<file path="config.mk">
export PLATFORM = ihp-sg13g2
export DESIGN_NAME = fifo_uart_sched
export DESIGN_NICKNAME = d
export VERILOG_FILES = /design/src/rtl/fifo_uart_sched_pkg.sv /design/src/rtl/fifo_uart_sched_gap_timer.sv /design/src/rtl/fifo_uart_sched.sv
export SDC_FILE = /design/constraint.sdc
export NUM_CORES = 1
export LEC_CHECK = 0
export BUFFER_PORTS_ARGS = -buffer_cell sg13g2_buf_2
export CORE_MARGIN = 20
export CORE_UTILIZATION = 38
export CTS_BUF_LIST = sg13g2_buf_16
export CTS_CLUSTER_SIZE = 8
export DETAILED_ROUTE_END_ITERATION = 10
export PLACE_DENSITY = 0.65
export REMOVE_ABC_BUFFERS = 1
export SYNTH_ARGS = -nofsm -noshare
export SYNTH_HDL_FRONTEND = slang
export SYNTH_HIERARCHICAL = 1
export SYNTH_SLANG_ARGS = --single-unit
</file>
<file path="constraint.sdc">
create_clock -name clk -period 3.8 [get_ports clk]
set_clock_uncertainty 0.15 [all_clocks]
set_input_delay 0.38 -clock clk [delete_from_list [all_inputs] [get_ports clk]]
set_output_delay 0.38 -clock clk [all_outputs]
set_load 0.05 [all_outputs]
</file>
<file path="src/rtl/fifo_uart_sched_pkg.sv">
// Shared types and constants for the FIFO-to-UART scheduler.
// HEX_ASCII_EN adds the low-nibble state and the nibble-to-ASCII helper.
package fifo_uart_pkg;

  localparam int STATE_W = 3;

  typedef enum logic [STATE_W-1:0] {
    S_IDLE = 3'd0,
    S_RD   = 3'd1,
    S_WAIT = 3'd2,
    S_LOAD = 3'd3,
    S_ACK  = 3'd4,
    S_BUSY = 3'd5,
    S_GAP  = 3'd6
`ifdef HEX_ASCII_EN
    ,
    S_LO   = 3'd7
`endif
  } state_e;

  localparam logic [7:0] CR = 8'h0D;
  localparam logic [7:0] LF = 8'h0A;

`ifdef HEX_ASCII_EN
  // Uppercase hex digit: '0'-'9' then 'A'-'F'.
  function automatic logic [7:0] nibble_to_ascii(input logic [3:0] nib);
    logic [7:0] wide;
    wide = {4'h0, nib};
    if (nib < 4'd10) begin
      return 8'h30 + wide;
    end
    return 8'h37 + wide;
  endfunction
`endif

endpackage

</file>
<file path="src/rtl/fifo_uart_sched_gap_timer.sv">
// Loadable 32-bit down-counter; done is high while the count sits at zero.
// Shared between the start-acknowledge timeout and the inter-byte/frame gap.
module gap_timer (
  input  logic        clk,
  input  logic        rst,
  input  logic        load,
  input  logic [31:0] load_val,
  output logic        done
);

  logic [31:0] cnt_q;
  logic [31:0] cnt_d;

  always_comb begin
    cnt_d = cnt_q;
    if (load) begin
      cnt_d = load_val;
    end else if (cnt_q != 32'd0) begin
      cnt_d = cnt_q - 32'd1;
    end
  end

  always_ff @(posedge clk or posedge rst) begin
    if (rst) begin
      cnt_q <= 32'd0;
    end else begin
      cnt_q <= cnt_d;
    end
  end

  assign done = (cnt_q == 32'd0);

endmodule

</file>
<file path="src/rtl/fifo_uart_sched.sv">
// Drains the AD sample FIFO into the UART TX core, one byte at a time, with gaps and a start timeout.
// Macro HEX_ASCII_EN: data bytes other than CR/LF are sent as two uppercase ASCII hex characters.
module fifo_uart_sched
  import fifo_uart_pkg::*;
#(
  parameter int unsigned BYTE_GAP    = 16,
  parameter int unsigned FRAME_GAP   = 100_000,
  parameter int unsigned ACK_TIMEOUT = 1_000_000,
  parameter int unsigned CNT_W       = 16
) (
  input  logic               clk,
  input  logic               reset,
  input  logic               enable,
  input  logic               clr_err,
  input  logic               fifo_empty,
  input  logic [7:0]         fifo_q,
  output logic               fifo_rdreq,
  input  logic               tx_busy,
  output logic               tx_start,
  output logic [7:0]         tx_data,
  output logic               active,
  output logic               frame_done,
  output logic [CNT_W-1:0]   byte_cnt,
  output logic [CNT_W-1:0]   frame_cnt,
  output logic               timeout_err,
  output logic [STATE_W-1:0] dbg_state
);

  // UART handshake: tx_start is a one-cycle request with tx_data stable; tx_busy
  // rising acknowledges it, and tx_busy falling marks the character finished.

  state_e           state_q, state_d;
  logic [7:0]       tx_data_q, tx_data_d;
  logic             tx_start_q, tx_start_d;
  logic             frame_done_q, frame_done_d;
  logic [CNT_W-1:0] byte_cnt_q, byte_cnt_d;
  logic [CNT_W-1:0] frame_cnt_q, frame_cnt_d;
  logic             timeout_err_q, timeout_err_d;
  logic             tmr_load;
  logic [31:0]      tmr_val;
  logic             tmr_done;
`ifdef HEX_ASCII_EN
  logic             lo_pend_q, lo_pend_d;
  logic [3:0]       lo_nib_q, lo_nib_d;
`endif

  gap_timer u_timer (
    .clk      (clk),
    .rst      (reset),
    .load     (tmr_load),
    .load_val (tmr_val),
    .done     (tmr_done)
  );

  always_comb begin
    state_d       = state_q;
    tx_data_d     = tx_data_q;
    tx_start_d    = 1'b0;
    frame_done_d  = 1'b0;
    byte_cnt_d    = byte_cnt_q;
    frame_cnt_d   = frame_cnt_q;
    timeout_err_d = timeout_err_q;
    tmr_load      = 1'b0;
    tmr_val       = 32'd0;
`ifdef HEX_ASCII_EN
    lo_pend_d     = lo_pend_q;
    lo_nib_d      = lo_nib_q;
`endif
    // A timeout later in this block overrides the clear.
    if (clr_err) begin
      timeout_err_d = 1'b0;
    end

    case (state_q)
      S_IDLE: begin
        if (enable && !fifo_empty && !tx_busy) begin
          state_d = S_RD;
        end
      end
      S_RD: begin
        byte_cnt_d = byte_cnt_q + CNT_W'(1);
        state_d    = S_WAIT;
      end
      S_WAIT: begin
        state_d = S_LOAD;
      end
      S_LOAD: begin
`ifdef HEX_ASCII_EN
        if (fifo_q == CR || fifo_q == LF) begin
          tx_data_d = fifo_q;
          lo_pend_d = 1'b0;
        end else begin
          tx_data_d = nibble_to_ascii(fifo_q[7:4]);
          lo_nib_d  = fifo_q[3:0];
          lo_pend_d = 1'b1;
        end
`else
        tx_data_d = fifo_q;
`endif
        tx_start_d = 1'b1;
        tmr_load   = 1'b1;
        tmr_val    = ACK_TIMEOUT - 32'd1;
        state_d    = S_ACK;
      end
      S_ACK: begin
        if (tx_busy) begin
          state_d = S_BUSY;
        end else if (tmr_done) begin
          timeout_err_d = 1'b1;
          tmr_load      = 1'b1;
          tmr_val       = BYTE_GAP;
          state_d       = S_GAP;
`ifdef HEX_ASCII_EN
          lo_pend_d     = 1'b0;
`endif
        end
      end
      S_BUSY: begin
        if (!tx_busy) begin
          tmr_load = 1'b1;
          state_d  = S_GAP;
          if (tx_data_q == LF) begin
            frame_done_d = 1'b1;
            frame_cnt_d  = frame_cnt_q + CNT_W'(1);
            tmr_val      = FRAME_GAP;
          end else begin
            tmr_val = BYTE_GAP;
          end
        end
      end
      S_GAP: begin
        if (tmr_done) begin
`ifdef HEX_ASCII_EN
          state_d = lo_pend_q ? S_LO : S_IDLE;
`else
          state_d = S_IDLE;
`endif
        end
      end
`ifdef HEX_ASCII_EN
      S_LO: begin
        tx_data_d  = nibble_to_ascii(lo_nib_q);
        lo_pend_d  = 1'b0;
        tx_start_d = 1'b1;
        tmr_load   = 1'b1;
        tmr_val    = ACK_TIMEOUT - 32'd1;
        state_d    = S_ACK;
      end
`endif
      default: begin
        state_d = S_IDLE;
      end
    endcase
  end

  always_ff @(posedge clk or posedge reset) begin
    if (reset) begin
      state_q       <= S_IDLE;
      tx_data_q     <= 8'h00;
      tx_start_q    <= 1'b0;
      frame_done_q  <= 1'b0;
      byte_cnt_q    <= '0;
      frame_cnt_q   <= '0;
      timeout_err_q <= 1'b0;
`ifdef HEX_ASCII_EN
      lo_pend_q     <= 1'b0;
      lo_nib_q      <= 4'h0;
`endif
    end else begin
      state_q       <= state_d;
      tx_data_q     <= tx_data_d;
      tx_start_q    <= tx_start_d;
      frame_done_q  <= frame_done_d;
      byte_cnt_q    <= byte_cnt_d;
      frame_cnt_q   <= frame_cnt_d;
      timeout_err_q <= timeout_err_d;
`ifdef HEX_ASCII_EN
      lo_pend_q     <= lo_pend_d;
      lo_nib_q      <= lo_nib_d;
`endif
    end
  end

  assign fifo_rdreq  = (state_q == S_RD);
  assign active      = (state_q != S_IDLE);
  assign tx_start    = tx_start_q;
  assign tx_data     = tx_data_q;
  assign frame_done  = frame_done_q;
  assign byte_cnt    = byte_cnt_q;
  assign frame_cnt   = frame_cnt_q;
  assign timeout_err = timeout_err_q;
  assign dbg_state   = state_q;

endmodule
</file>
==> Word level (Yosys, flattened, before mapping) <==
Cells that the tools add are included.
{ "word_totals": {"input_bits": 14, "output_inout_bits": 48, "ff_bits": 78, "wordCells": 59} }
{ "classes": {"n_eq_ne": 11, "n_bitwise": 1, "n_reduce_logical": 11, "n_mux": 25, "n_addsub": 3} }
{ "ops": {"columns": ["operator", "n"], "rows": [
  ["two-way mux 32 bit", 2],
  ["case mux 20 bit (3 select lines)", 1],
  ["two-way mux 17 bit", 2],
  ["adder 16 x 1 -> 16 bit (second input constant)", 2],
  ["zero test 32 bit", 1],
  ["nonzero test 32 bit", 1],
  ["subtractor 32 x 1 -> 32 bit (second input constant)", 1],
  ["case mux 3 bit (7 select lines)", 1],
  ["two-way mux 3 bit", 5],
  ["two-way mux 1 bit", 11],
  ["two-way mux 5 bit", 2],
  ["== test 3 bit (second input constant)", 3],
  ["== test 8 x 4 -> 1 bit (second input constant)", 1],
  ["== test 3 x 2 -> 1 bit (second input constant)", 2],
  ["!= test 2 bit (second input constant)", 3],
  ["AND reduction 4 bit", 1],
  ["== test 3 x 1 -> 1 bit (second input constant)", 1],
  ["zero test 3 bit", 1],
  ["!= test 3 bit (second input constant)", 1],
  ["case mux 1 bit (3 select lines)", 1],
  ["AND reduction 3 bit", 1],
  ["nonzero test 3 bit", 1],
  ["logical AND 1 bit", 2],
  ["zero test 1 bit", 2],
  ["2 further kinds", 2]
]} }

==> Logic depth before layout (Yosys ltp) <==
Gate-level depths: netlist of the first run.
{ "depth": {"depth_word": 5, "mapped_depth": 13, "ltp_nobuf": 8} }

==> By module <==
The synthesis of the first run kept the hierarchy.
{ "by_module_without_submodules": {"columns": ["mod", "n_inst", "cells_each", "area_per_inst_um2", "seq_area_each_um2"], "rows": [
  ["fifo_uart_sched", 1, 169, 3694.1, 2253.5],
  ["gap_timer", 1, 225, 3535.8, 1567.6]
]} }

==> Worst setup path after synthesis of the first run <==
OpenSTA, ideal clock, no wires.
{ "synth_timing": {"path_kind": "register -> register", "startpoint": "register u_timer.cnt_q[0]", "endpoint": "register u_timer.cnt_q[30]", "period_less_slack_ns": 2.077, "n_path_buf": 6, "path_slack_ns": 1.723, "t_arrival_ns": 1.805, "setup_ns": 0.122, "path_stages_with_launch": 13, "required_time_ns": 3.528, "path_cell_list": "dfrbpq_1 -> or4_1 -> buf_1 -> or3_1 -> buf_1 -> nor3_2 -> buf_8 -> o21ai_1 -> nand2_1 -> buf_1 -> buf_1 -> buf_1 -> mux2_1"} }
{ "synth_between": {"elab_chain_cells": 5, "word_cells_on_any_way": 9, "classes_between": "add/sub: 1; mux: 5; reduce/logical: 3"} }
{ "synth_rtl": {"columns": ["item", "line_no", "rtl"], "rows": [
  ["start, declared", "fifo_uart_sched_gap_timer.sv:11", "logic [31:0] cnt_q;"],
  ["start signal, assigned", "fifo_uart_sched_gap_timer.sv:27", "cnt_q <= cnt_d;"],
  ["zero test 32 bit (*)", "fifo_uart_sched_gap_timer.sv:31", "assign done = (cnt_q == 32'd0);"],
  ["named net tmr_done", "fifo_uart_sched.sv:41", "logic tmr_done;"],
  ["two-way mux 1 bit (*)", "fifo_uart_sched.sv:108", "end else if (tmr_done) begin"],
  ["two-way mux 1 bit (*)", "fifo_uart_sched.sv:106", "if (tx_busy) begin"],
  ["case mux 1 bit (3 select lines) (*)", "fifo_uart_sched.sv:74", "case (state_q)"],
  ["named net tmr_load", "fifo_uart_sched.sv:39", "logic tmr_load;"],
  ["two-way mux 32 bit / nonzero test 2 bit (equally long branches)", null, null]
]} }
Mark *: on every way through the listed nets, which the timed path passes. The rest lies on a longest branch. The select of a mux whose other input is x is not followed.
A chain may end at the register's enable or synchronous reset.

==> Worst setup path in the final report of the first run <==
{ "layout_timing": {"startpoint": "register u_timer.cnt_q[9]", "endpoint": "register u_timer.cnt_q[27]"} }
The elaborated chain is that of the path after synthesis.

==> impl_metrics.env, run 1 <==
export IMPL_drv_cap=0
export IMPL_ios=62
export IMPL_grt_pass1_vias=3199
export IMPL_power_density_mw_per_mm2=369.4
export IMPL_syn_to_final_growth_pct=20.13
export IMPL_grt_start_max_net_pins=17
export IMPL_worstMarginPinSlew_ns=0.3167
export IMPL_cts_setup_buffers=0
export IMPL_r2r_slack_ns=1.32
export IMPL_top_usage_layer="Metal2"
export IMPL_detailed_place_area_mm2=0.007904
export IMPL_die_w_um=177.9
export IMPL_path_delay_family="simple AND/OR/NAND/NOR gates"
export IMPL_clock_sinks=78
export IMPL_ys_top_cells_by_area="dfrbpq_1, xnor2_1, o21ai_1"
export IMPL_grt_overflow=0
export IMPL_die_height_um=177.9
export IMPL_gp_congestion=0.4546
export IMPL_cpMaxStageDelayCell="nand4_1"
export IMPL_routedWlPerCell_um=25.97
export IMPL_use_metal2_pct=14.34
export IMPL_hp_class="reg2reg"
export IMPL_startpoint_type="flip-flop"
export IMPL_outcome="finished, violations left"
export IMPL_portBuffers=61
export IMPL_antenna_found_initial=0
export IMPL_netlist_area_leader_share_pct=52.85
export IMPL_syn_area_mm2=0.007230
export IMPL_fmax_mhz=403.9
export IMPL_critical_path_top_cell_by_count="buf_1"
export IMPL_ys_ff_latch=78
export IMPL_clk_pin_slew_ns=0.02
export IMPL_avgSynthCellArea_um2=18.35
export IMPL_via_per_inst=6.145
export IMPL_synth_flop_cell="dfrbpq_1"
export IMPL_cts_root_buf="buf_16"
export IMPL_clock_path_buffers=2
export IMPL_taps=0
export IMPL_cts_htree_levels=4
export IMPL_use_metal4_pct=0
export IMPL_cp_data_arrival_time_ns=2.41
export IMPL_first_pass_iters=4
export IMPL_row_count=35
export IMPL_drive_above_1_share_pct=18.89
export IMPL_yosysTopAreaCell="dfrbpq_1"
export IMPL_seq_area_frac_synth_pct=52.85
export IMPL_yosysWarnings=4
export IMPL_place_hpwl_um=9946
export IMPL_grtUsagemetal3_pct=9.120
export IMPL_start_util_pct=39.67
export IMPL_num_fill_cells=1028
export IMPL_violations="fanout limit"
export IMPL_cts_made_buffers=17
export IMPL_slew_viol_final=0
export IMPL_nets=517
export IMPL_drt_iter0_markers=116
export IMPL_grt_total_usage_pct=5.718
export IMPL_crit_type="reg2reg"
export IMPL_cp_cell_sequence="nor4_2, nand4_1, nor3_2, o21ai_1, nand2_1, buf_1, buf_1, buf_1, buf_1, nor2b_1, a22oi_1, o21ai_1"
export IMPL_grt_setup_unrepaired="no"
export IMPL_insertedDiodeCount=0
export IMPL_holdBufCountCts=0
export IMPL_grt_pass1_wl_um=20740
export IMPL_setup_viol=0
export IMPL_peakVddDrop_uv=6689
export IMPL_dr_total_vias=3091
export IMPL_final_design_area_no_fill_mm2=0.008686
export IMPL_p_leak_uw=0.6572
export IMPL_fanout_violations=1
export IMPL_slowest_delay_ns=0.36
export IMPL_period_minus_slack_ns=2.476
export IMPL_min_period_over_period_pct=65.16
export IMPL_dieArea_mm2=0.03166
export IMPL_slew_headroom_pct=87.37
export IMPL_hold_viol=0
export IMPL_syn_inst=394
export IMPL_antenna_left=0
export IMPL_insertion_delay_ns=0.21
export IMPL_cp_required_ns=3.73
export IMPL_wl_um=13060
export IMPL_crit_buf_inv=4
export IMPL_core_area_mm2=0.01823
export IMPL_cts_resized=0
export IMPL_crit_fanout=8
export IMPL_worstSetupEndpointType="flip-flop"
export IMPL_tritoncts="built"
export IMPL_setup_tns_ns=0
export IMPL_synth_cell_types=37
export IMPL_post_route_drc_count=0
==> sequential cells by signal (all words and copies together), names as in the netlist <==
| register | cells |
|---|---|
| byte_cnt | 16 |
| dbg_state | 3 |
| frame_cnt | 16 |
| frame_done | 1 |
| timeout_err | 1 |
| tx_data | 8 |
| tx_start | 1 |
| u_timer/cnt_q | 32 |
==> where the power goes <==
group          total [uW]  switching (uW)  internal [uW]
clock network         914             267            646
registers            1570             137           1430
logic                 725             434            291
total                3210             839           2370
==> logic make-up (layout without fill, tap and decap cells) <==
kind of cell / count (synthesis) / count (layout) / synth area share (%)
DFF: 78 / 78 / 52.85
other: 1 / 17 / 0.1004
AOI/OAI and AO/OA: 58 / 58 / 8.175
xor gates and xnor gates: 40 / 40 / 8.031
and+or+nand+nor: 168 / 168 / 23.34
buffers and inverters: 37 / 130 / 4.492
muxes: 12 / 12 / 3.011
==> final timing paths <==
path,start,to,cells after the start
max,u_timer/cnt_q[9],u_timer/cnt_q[27],12
min in group asynchronous,reset,u_timer/cnt_q[3],2
min reg2reg,frame_cnt[15],frame_cnt[15],1
min,frame_cnt[15],frame_cnt[15],1
max reg2reg,u_timer/cnt_q[9],u_timer/cnt_q[27],12
max in group asynchronous,reset,u_timer/cnt_q[13],5
==> cell type report <==
type                    count  area (um^2)  share of cell area [%]
flip-flops and latches     78         3821                   43.99
multi-input cells         278         3077                   35.43
inverters                  19        103.4                   1.191
repair buffers             92        778.4                   8.962
clock buffers              17        771.1                   8.878
tie cells                  17        123.4                   1.421
clock inverters             2        10.89                  0.1253
==> per-stage QoR <==
stage          setup WS [ns]  cells  power, uW  utilization (%)  hold WS (ns)
3_5_place_dp           1.364    484       2302            43.36        0.1291
3_3_place_gp           1.482    484       2281            43.36        0.1222
2_1_floorplan          1.282    392       2086                -        0.1380
6_report               1.324    503       3208            47.66        0.1326
5_1_grt                1.145    503       3341            47.66        0.1426
4_1_cts                1.355    503       3226            47.66        0.1383
==> routing by layer <==
metal | routed length [um] | vias up
Metal4 | 111 | 0
Metal2 | 6906 | 1403
Metal3 | 6043 | 35
Metal5 | 0 | -
Metal1 | - | 1653
==> Yosys cell counts (4+ instances only) <==
cell type and n:
nand2_1 33, a21o_1 11, nor4_1 9, nand3b_1 4, buf_1 12, inv_1 19
nor3_1 17, xor2_1 9, o21ai_1 29, or4_1 4, and4_1 5, a22oi_1 11
mux2_1 12, nor2b_1 16, and2_1 6, nand4_1 16, a21oi_1 6, or2_1 4
xnor2_1 31, nor4_2 4, nand3_1 19, dfrbpq_1 78, nor2_1 11
==> placed cells by master, fill, tap and decap left out, types with 4 or more instances in the layout <==
| master | netlist | final |
|---|---|---|
| a22oi_1 | 11 | 11 |
| inv_1 | 19 | 21 |
| dfrbpq_1 | 78 | 78 |
| nand3b_1 | 4 | 4 |
| buf_16 | 1 | 17 |
| xnor2_1 | 31 | 31 |
| a21oi_1 | 6 | 6 |
| nor4_1 | 9 | 9 |
| nand2_1 | 33 | 33 |
| nor4_2 | 4 | 4 |
| nand3_1 | 19 | 19 |
| buf_2 | 2 | 61 |
| xor2_1 | 9 | 9 |
| nand4_1 | 16 | 16 |
| and4_1 | 5 | 5 |
| nor2_1 | 11 | 11 |
| nor3_1 | 17 | 17 |
| and2_1 | 6 | 6 |
| nor2b_1 | 16 | 16 |
| tielo | 1 | 17 |
| or4_1 | 4 | 4 |
| or2_1 | 4 | 4 |
| mux2_1 | 12 | 12 |
| buf_1 | 12 | 31 |
| o21ai_1 | 29 | 29 |
| a21o_1 | 11 | 11 |
Note: power is estimated with default switching activity, not from simulation.
==> inputs of run 2 (changes only) <==
- clock period: 3.8 -> 2.3 ns (I/O delays scaled with it)
==> run 2 against run 1 <==
Compared with the run above: the flow still finishes with violations (fanout limit); via count rose by 2.3%; sequential cell count did not move; first-iteration DRC count rose by 65%; critical path depth fell by 2; die area did not move; wire length fell by 0.35%; global-route usage fell by 0.079 points; fmax rose by 25%; clock power rose by 64%; non-clock buffer count rose by 13; critical endpoint is now u_timer/cnt_q[11].
==> impl_metrics.env, run 2 (synthesized netlist as in run 1, its figures left out) <==
export IMPL_drive_above_1_share_pct=18.60
export IMPL_critical_path_top_cell_by_count="buf_1"
export IMPL_hp_start="clr_err"
export IMPL_outcome="finished, violations left"
export IMPL_crit_fanout=7
export IMPL_antenna_left=0
export IMPL_power_density_mw_per_mm2=603.4
export IMPL_clock_path_buffers=2
export IMPL_clk_pin_slew_ns=0.02
export IMPL_worstMarginPinSlew_ns=0.3256
export IMPL_grt_setup_unrepaired="no"
export IMPL_clock_sinks=78
export IMPL_power_total_uw=5299
export IMPL_taps=0
export IMPL_dr_total_vias=3161
export IMPL_regMostFlops="u_timer/cnt_q"
export IMPL_ios=62
export IMPL_grt_pass1_vias=3283
export IMPL_final_common_cell="dfrbpq_1"
export IMPL_cp_cell_sequence="nor4_2, nand4_1, nor3_2, o21ai_1, nand2_1, buf_1, buf_1, buf_1, a21oi_1, a22oi_1"
export IMPL_r2r_cells=10
export IMPL_crit_buf_inv=3
export IMPL_grt_total_usage_pct=5.639
export IMPL_min_delay_path_depth=2
export IMPL_grt_overflow=0
export IMPL_final_cell_mix="dfrbpq_1, buf_2, buf_1"
export IMPL_path_delay_family="simple AND/OR/NAND/NOR gates"
export IMPL_r2r_slack_ns=0.32
export IMPL_cp_required_ns=2.23
export IMPL_first_pass_iters=4
export IMPL_die_w_um=177.9
export IMPL_start_util_pct=39.67
export IMPL_setup_viol=0
export IMPL_holdBufCountCts=0
export IMPL_place_ws_ns=0.3462
export IMPL_min_period_over_period_pct=86.10
export IMPL_routedWlPerCell_um=25.22
export IMPL_p_leak_uw=0.6437
export IMPL_insertedDiodeCount=0
export IMPL_slew_headroom_pct=87.01
export IMPL_grt_pass1_wl_um=20850
export IMPL_period_minus_slack_ns=1.980
export IMPL_hold_viol=0
export IMPL_cts_resized=0
export IMPL_finalWorstSetupSlack_ns=0.3198
export IMPL_insertion_delay_ns=0.21
export IMPL_peakVddDrop_uv=3825
export IMPL_cts_setup_buffers=0
export IMPL_via_per_inst=6.126
export IMPL_r2r_start="u_timer/cnt_q[9]"
export IMPL_reg2reg_to="u_timer/cnt_q[11]"
export IMPL_grt_start_max_net_pins=17
export IMPL_cts_root_buf="buf_16"
export IMPL_startpoint_type="flip-flop"
export IMPL_crit_type="reg2reg"
export IMPL_slew_viol_final=0
export IMPL_core_area_mm2=0.01823
export IMPL_gp_congestion=0.4552
export IMPL_row_count=35
export IMPL_place_hpwl_um=10040
export IMPL_drt_iter0_markers=191
export IMPL_tritoncts="built"
export IMPL_cpMaxStageDelayCell="nor4_2"
export IMPL_post_route_drc_count=0
export IMPL_syn_to_final_growth_pct=21.46
export IMPL_min_to="timeout_err"
export IMPL_violations="fanout limit"
export IMPL_wl_um=13020
export IMPL_cts_htree_levels=4
export IMPL_fmax_mhz=505.0
export IMPL_antenna_found_initial=0
export IMPL_largest_reg_flops=32
export IMPL_cts_made_buffers=17
export IMPL_die_height_um=177.9
export IMPL_fanout_violations=1
export IMPL_hp_class="in2reg"
export IMPL_drv_cap=0
export IMPL_cp_data_arrival_time_ns=1.91
export IMPL_worstSetupEndpointType="flip-flop"
export IMPL_portBuffers=61
export IMPL_nets=530
export IMPL_dieArea_mm2=0.03166
export IMPL_slowest_delay_ns=0.28
## run 2: final cells by class
cell class | count | area [um^2]
clock buffers | 17 | 771.1
clock inverters | 2 | 10.89
fillers | 1059 | 9444
inverters | 19 | 103.4
multi-input cells | 278 | 3077
flip-flops and latches | 78 | 3821
tie cells | 17 | 123.4
repair buffers | 105 | 874.5
## run 2: power by group
group / internal [uW] / total, uW / switching [uW]
Clock: 1070 / 1500 / 431
Combinational: 491 / 1210 / 716
Sequential: 2370 / 2590 / 226
## run 2: metrics by stage
| stage | hold WS (ns) | util (%) | setup TNS [ns] | instance area [um^2] | cells |
|---|---|---|---|---|---|
| finish | 0.02423 | 48.18 | 0 | 8782 | 516 |
| global route | 0.01980 | 48.18 | 0 | 8782 | 516 |
| CTS | 0.01236 | 48.18 | 0 | 8782 | 516 |
| detailed placement | 0.1261 | 43.89 | 0 | 8000 | 497 |
| global placement | 0.1210 | 43.89 | 0 | 8000 | 497 |
| floorplan | 0.1380 | - | -4.103 | 7125 | 392 |
## run 2: worst max-delay path by stage
stage	from	endpoint	slack [ns]	cells after the start
5_1_grt	u_timer/cnt_q[9]	u_timer/cnt_q[27]	0.15	10
2_1_floorplan	u_timer/cnt_q[9]	u_timer/cnt_q[21]	-0.22	7
3_3_place_gp	u_timer/cnt_q[0]	u_timer/cnt_q[11]	0.45	10
4_1_cts	u_timer/cnt_q[9]	u_timer/cnt_q[11]	0.34	10
6_report	u_timer/cnt_q[9]	u_timer/cnt_q[11]	0.32	10
3_5_place_dp	u_timer/cnt_q[9]	u_timer/cnt_q[11]	0.35	10
## run 2: per-layer routing
metal	track usage (%)	vias up	wire length, um
Metal1	-	1682	-
Metal2	13.68	1425	6631
Metal3	9.353	54	6113
Metal4	0	0	270
Metal5	0	-	0
==> inputs of run 3 (changes only) <==
- CTS_BUF_LIST: sg13g2_buf_16 -> sg13g2_buf_8
==> run 3 against run 2 <==
Compared with the run above: the run still ends with fanout limit unresolved; global-route usage is essentially flat; largest power group unchanged; critical path type unchanged; critical endpoint unchanged; setup slack lost 0.016 ns; cell area shrank 4.0%; sequential share of layout area grew 1.8 points; clock-buffer cell count is the same.
==> impl_metrics.env, run 3 (synthesized netlist as in run 1, its figures left out) <==
export IMPL_grt_total_usage_pct=5.608
export IMPL_worstMarginPinSlew_ns=0.3215
export IMPL_power_density_mw_per_mm2=557.0
export IMPL_outcome="finished, violations left"
export IMPL_startpoint="u_timer/cnt_q[9]"
export IMPL_p_leak_uw=0.6545
export IMPL_antenna_left=0
export IMPL_startpoint_type="flip-flop"
export IMPL_power_total_uw=4694
export IMPL_crit_fanout=7
export IMPL_hp_class="in2reg"
export IMPL_slew_headroom_pct=87.18
export IMPL_critical_path_top_cell_by_count="buf_1"
export IMPL_cts_resized=0
export IMPL_routedWlPerCell_um=24.94
export IMPL_taps=0
export IMPL_r2r_start="u_timer/cnt_q[9]"
export IMPL_grt_pass1_wl_um=20610
export IMPL_slew_viol_final=0
export IMPL_wl_um=12890
export IMPL_grt_pass1_vias=3241
export IMPL_die_w_um=177.9
export IMPL_row_count=35
export IMPL_seqPwrFrac_pct=55.2
export IMPL_switching_share_pct=27.64
export IMPL_comb_power_share_pct=25.8
export IMPL_detailed_place_area_mm2=0.008000
export IMPL_via_per_inst=6.093
export IMPL_cp_cell_sequence="nor4_2, nand4_1, nor3_2, o21ai_1, nand2_1, buf_1, buf_1, buf_1, a21oi_1, a22oi_1"
export IMPL_drt_iter0_markers=192
export IMPL_cp_data_arrival_time_ns=1.94
export IMPL_clockPowerShare_pct=19.0
export IMPL_cts_made_buffers=17
export IMPL_largest_reg_flops=32
export IMPL_first_pass_iters=4
export IMPL_fanout_violations=1
export IMPL_setup_viol=0
export IMPL_peakVddDrop_uv=8274
export IMPL_gp_congestion=0.4552
export IMPL_slowest_delay_ns=0.29
export IMPL_tritoncts="built"
export IMPL_core_area_mm2=0.01823
export IMPL_crit_buf_inv=3
export IMPL_p_sw_uw=1298
export IMPL_portBuffers=61
export IMPL_hold_viol=0
export IMPL_grt_overflow=0
export IMPL_holdBufCountCts=1
export IMPL_final_cell_mix="dfrbpq_1, buf_2, buf_1"
export IMPL_post_route_drc_count=0
export IMPL_cts_htree_levels=4
export IMPL_drv_cap=0
export IMPL_path_delay_family="simple AND/OR/NAND/NOR gates"
export IMPL_crit_type="reg2reg"
export IMPL_cts_root_buf="buf_8"
export IMPL_holdWs_ns=0.04754
export IMPL_cp_required_ns=2.25
export IMPL_place_hpwl_um=10040
export IMPL_nets=531
export IMPL_hp_start="fifo_q[6]"
export IMPL_period_minus_slack_ns=1.996
export IMPL_start_util_pct=39.67
export IMPL_cts_setup_buffers=0
export IMPL_final_design_area_no_fill_mm2=0.008428
export IMPL_worstSetupEndpointType="flip-flop"
export IMPL_cpMaxStageDelayCell="nor4_2"
export IMPL_p_int_uw=3396
export IMPL_setup_tns_ns=0
export IMPL_die_height_um=177.9
export IMPL_grt_start_max_net_pins=17
export IMPL_violations="fanout limit"
export IMPL_ios=62
export IMPL_insertedDiodeCount=0
export IMPL_antenna_found_initial=0
export IMPL_regMostFlops="u_timer/cnt_q"
export IMPL_drive_above_1_share_pct=18.57
export IMPL_dr_total_vias=3150
export IMPL_fmax_mhz=501.0
export IMPL_clock_path_buffers=2
export IMPL_final_common_cell="dfrbpq_1"
export IMPL_insertion_delay_ns=0.22
export IMPL_dieArea_mm2=0.03166
export IMPL_min_period_over_period_pct=86.78
export IMPL_clock_sinks=78
export IMPL_clk_pin_slew_ns=0.03
export IMPL_syn_to_final_growth_pct=16.56
export IMPL_grt_setup_unrepaired="no"
[run 3: metal layers]
metal | GRT usage (%) | routed length (um)
Metal4 | 0.05760 | 247
Metal2 | 13.77 | 6570
Metal5 | 0 | 26
Metal3 | 9.131 | 6050
[run 3: worst paths after layout]
path / cells after the start / slack [ns] / end
worst min-delay path: 2 / 0.05 / tx_data[6]
worst min register to register: 1 / 0.13 / byte_cnt[15]
worst max-delay path: 10 / 0.30 / u_timer/cnt_q[11]
min in group asynchronous: 2 / 0.09 / u_timer/cnt_q[3]
worst max register to register: 10 / 0.30 / u_timer/cnt_q[11]
max in group asynchronous: 4 / 1.32 / byte_cnt[3]
[run 3: area by class of cell]
type	instances	area [um^2]
tie cells	17	123.4
clock inverters	2	10.89
repair buffers	106	890.9
flip-flops and latches	78	3821
fillers	1087	9798
clock buffers	17	401.0
inverters	19	103.4
multi-input cells	278	3077
[run 3: through the flow]
step	util [%]	worst slack [ns]	cells
finish	46.24	0.3040	517
global placement	43.89	0.4508	497
floorplan	-	-0.2182	392
CTS	46.24	0.3332	517
global route	46.24	0.1497	517
detailed placement	43.89	0.3462	497
[run 3: power by group through the flow]
stage               registers (uW)  clock network (uW)  logic, uW
finish                        2590                 892       1210
detailed placement            2610                   0       1200
floorplan                     2780                   0        668
CTS                           2590                 910       1210
global route                  2630                 958       1310
global placement              2600                   0       1180
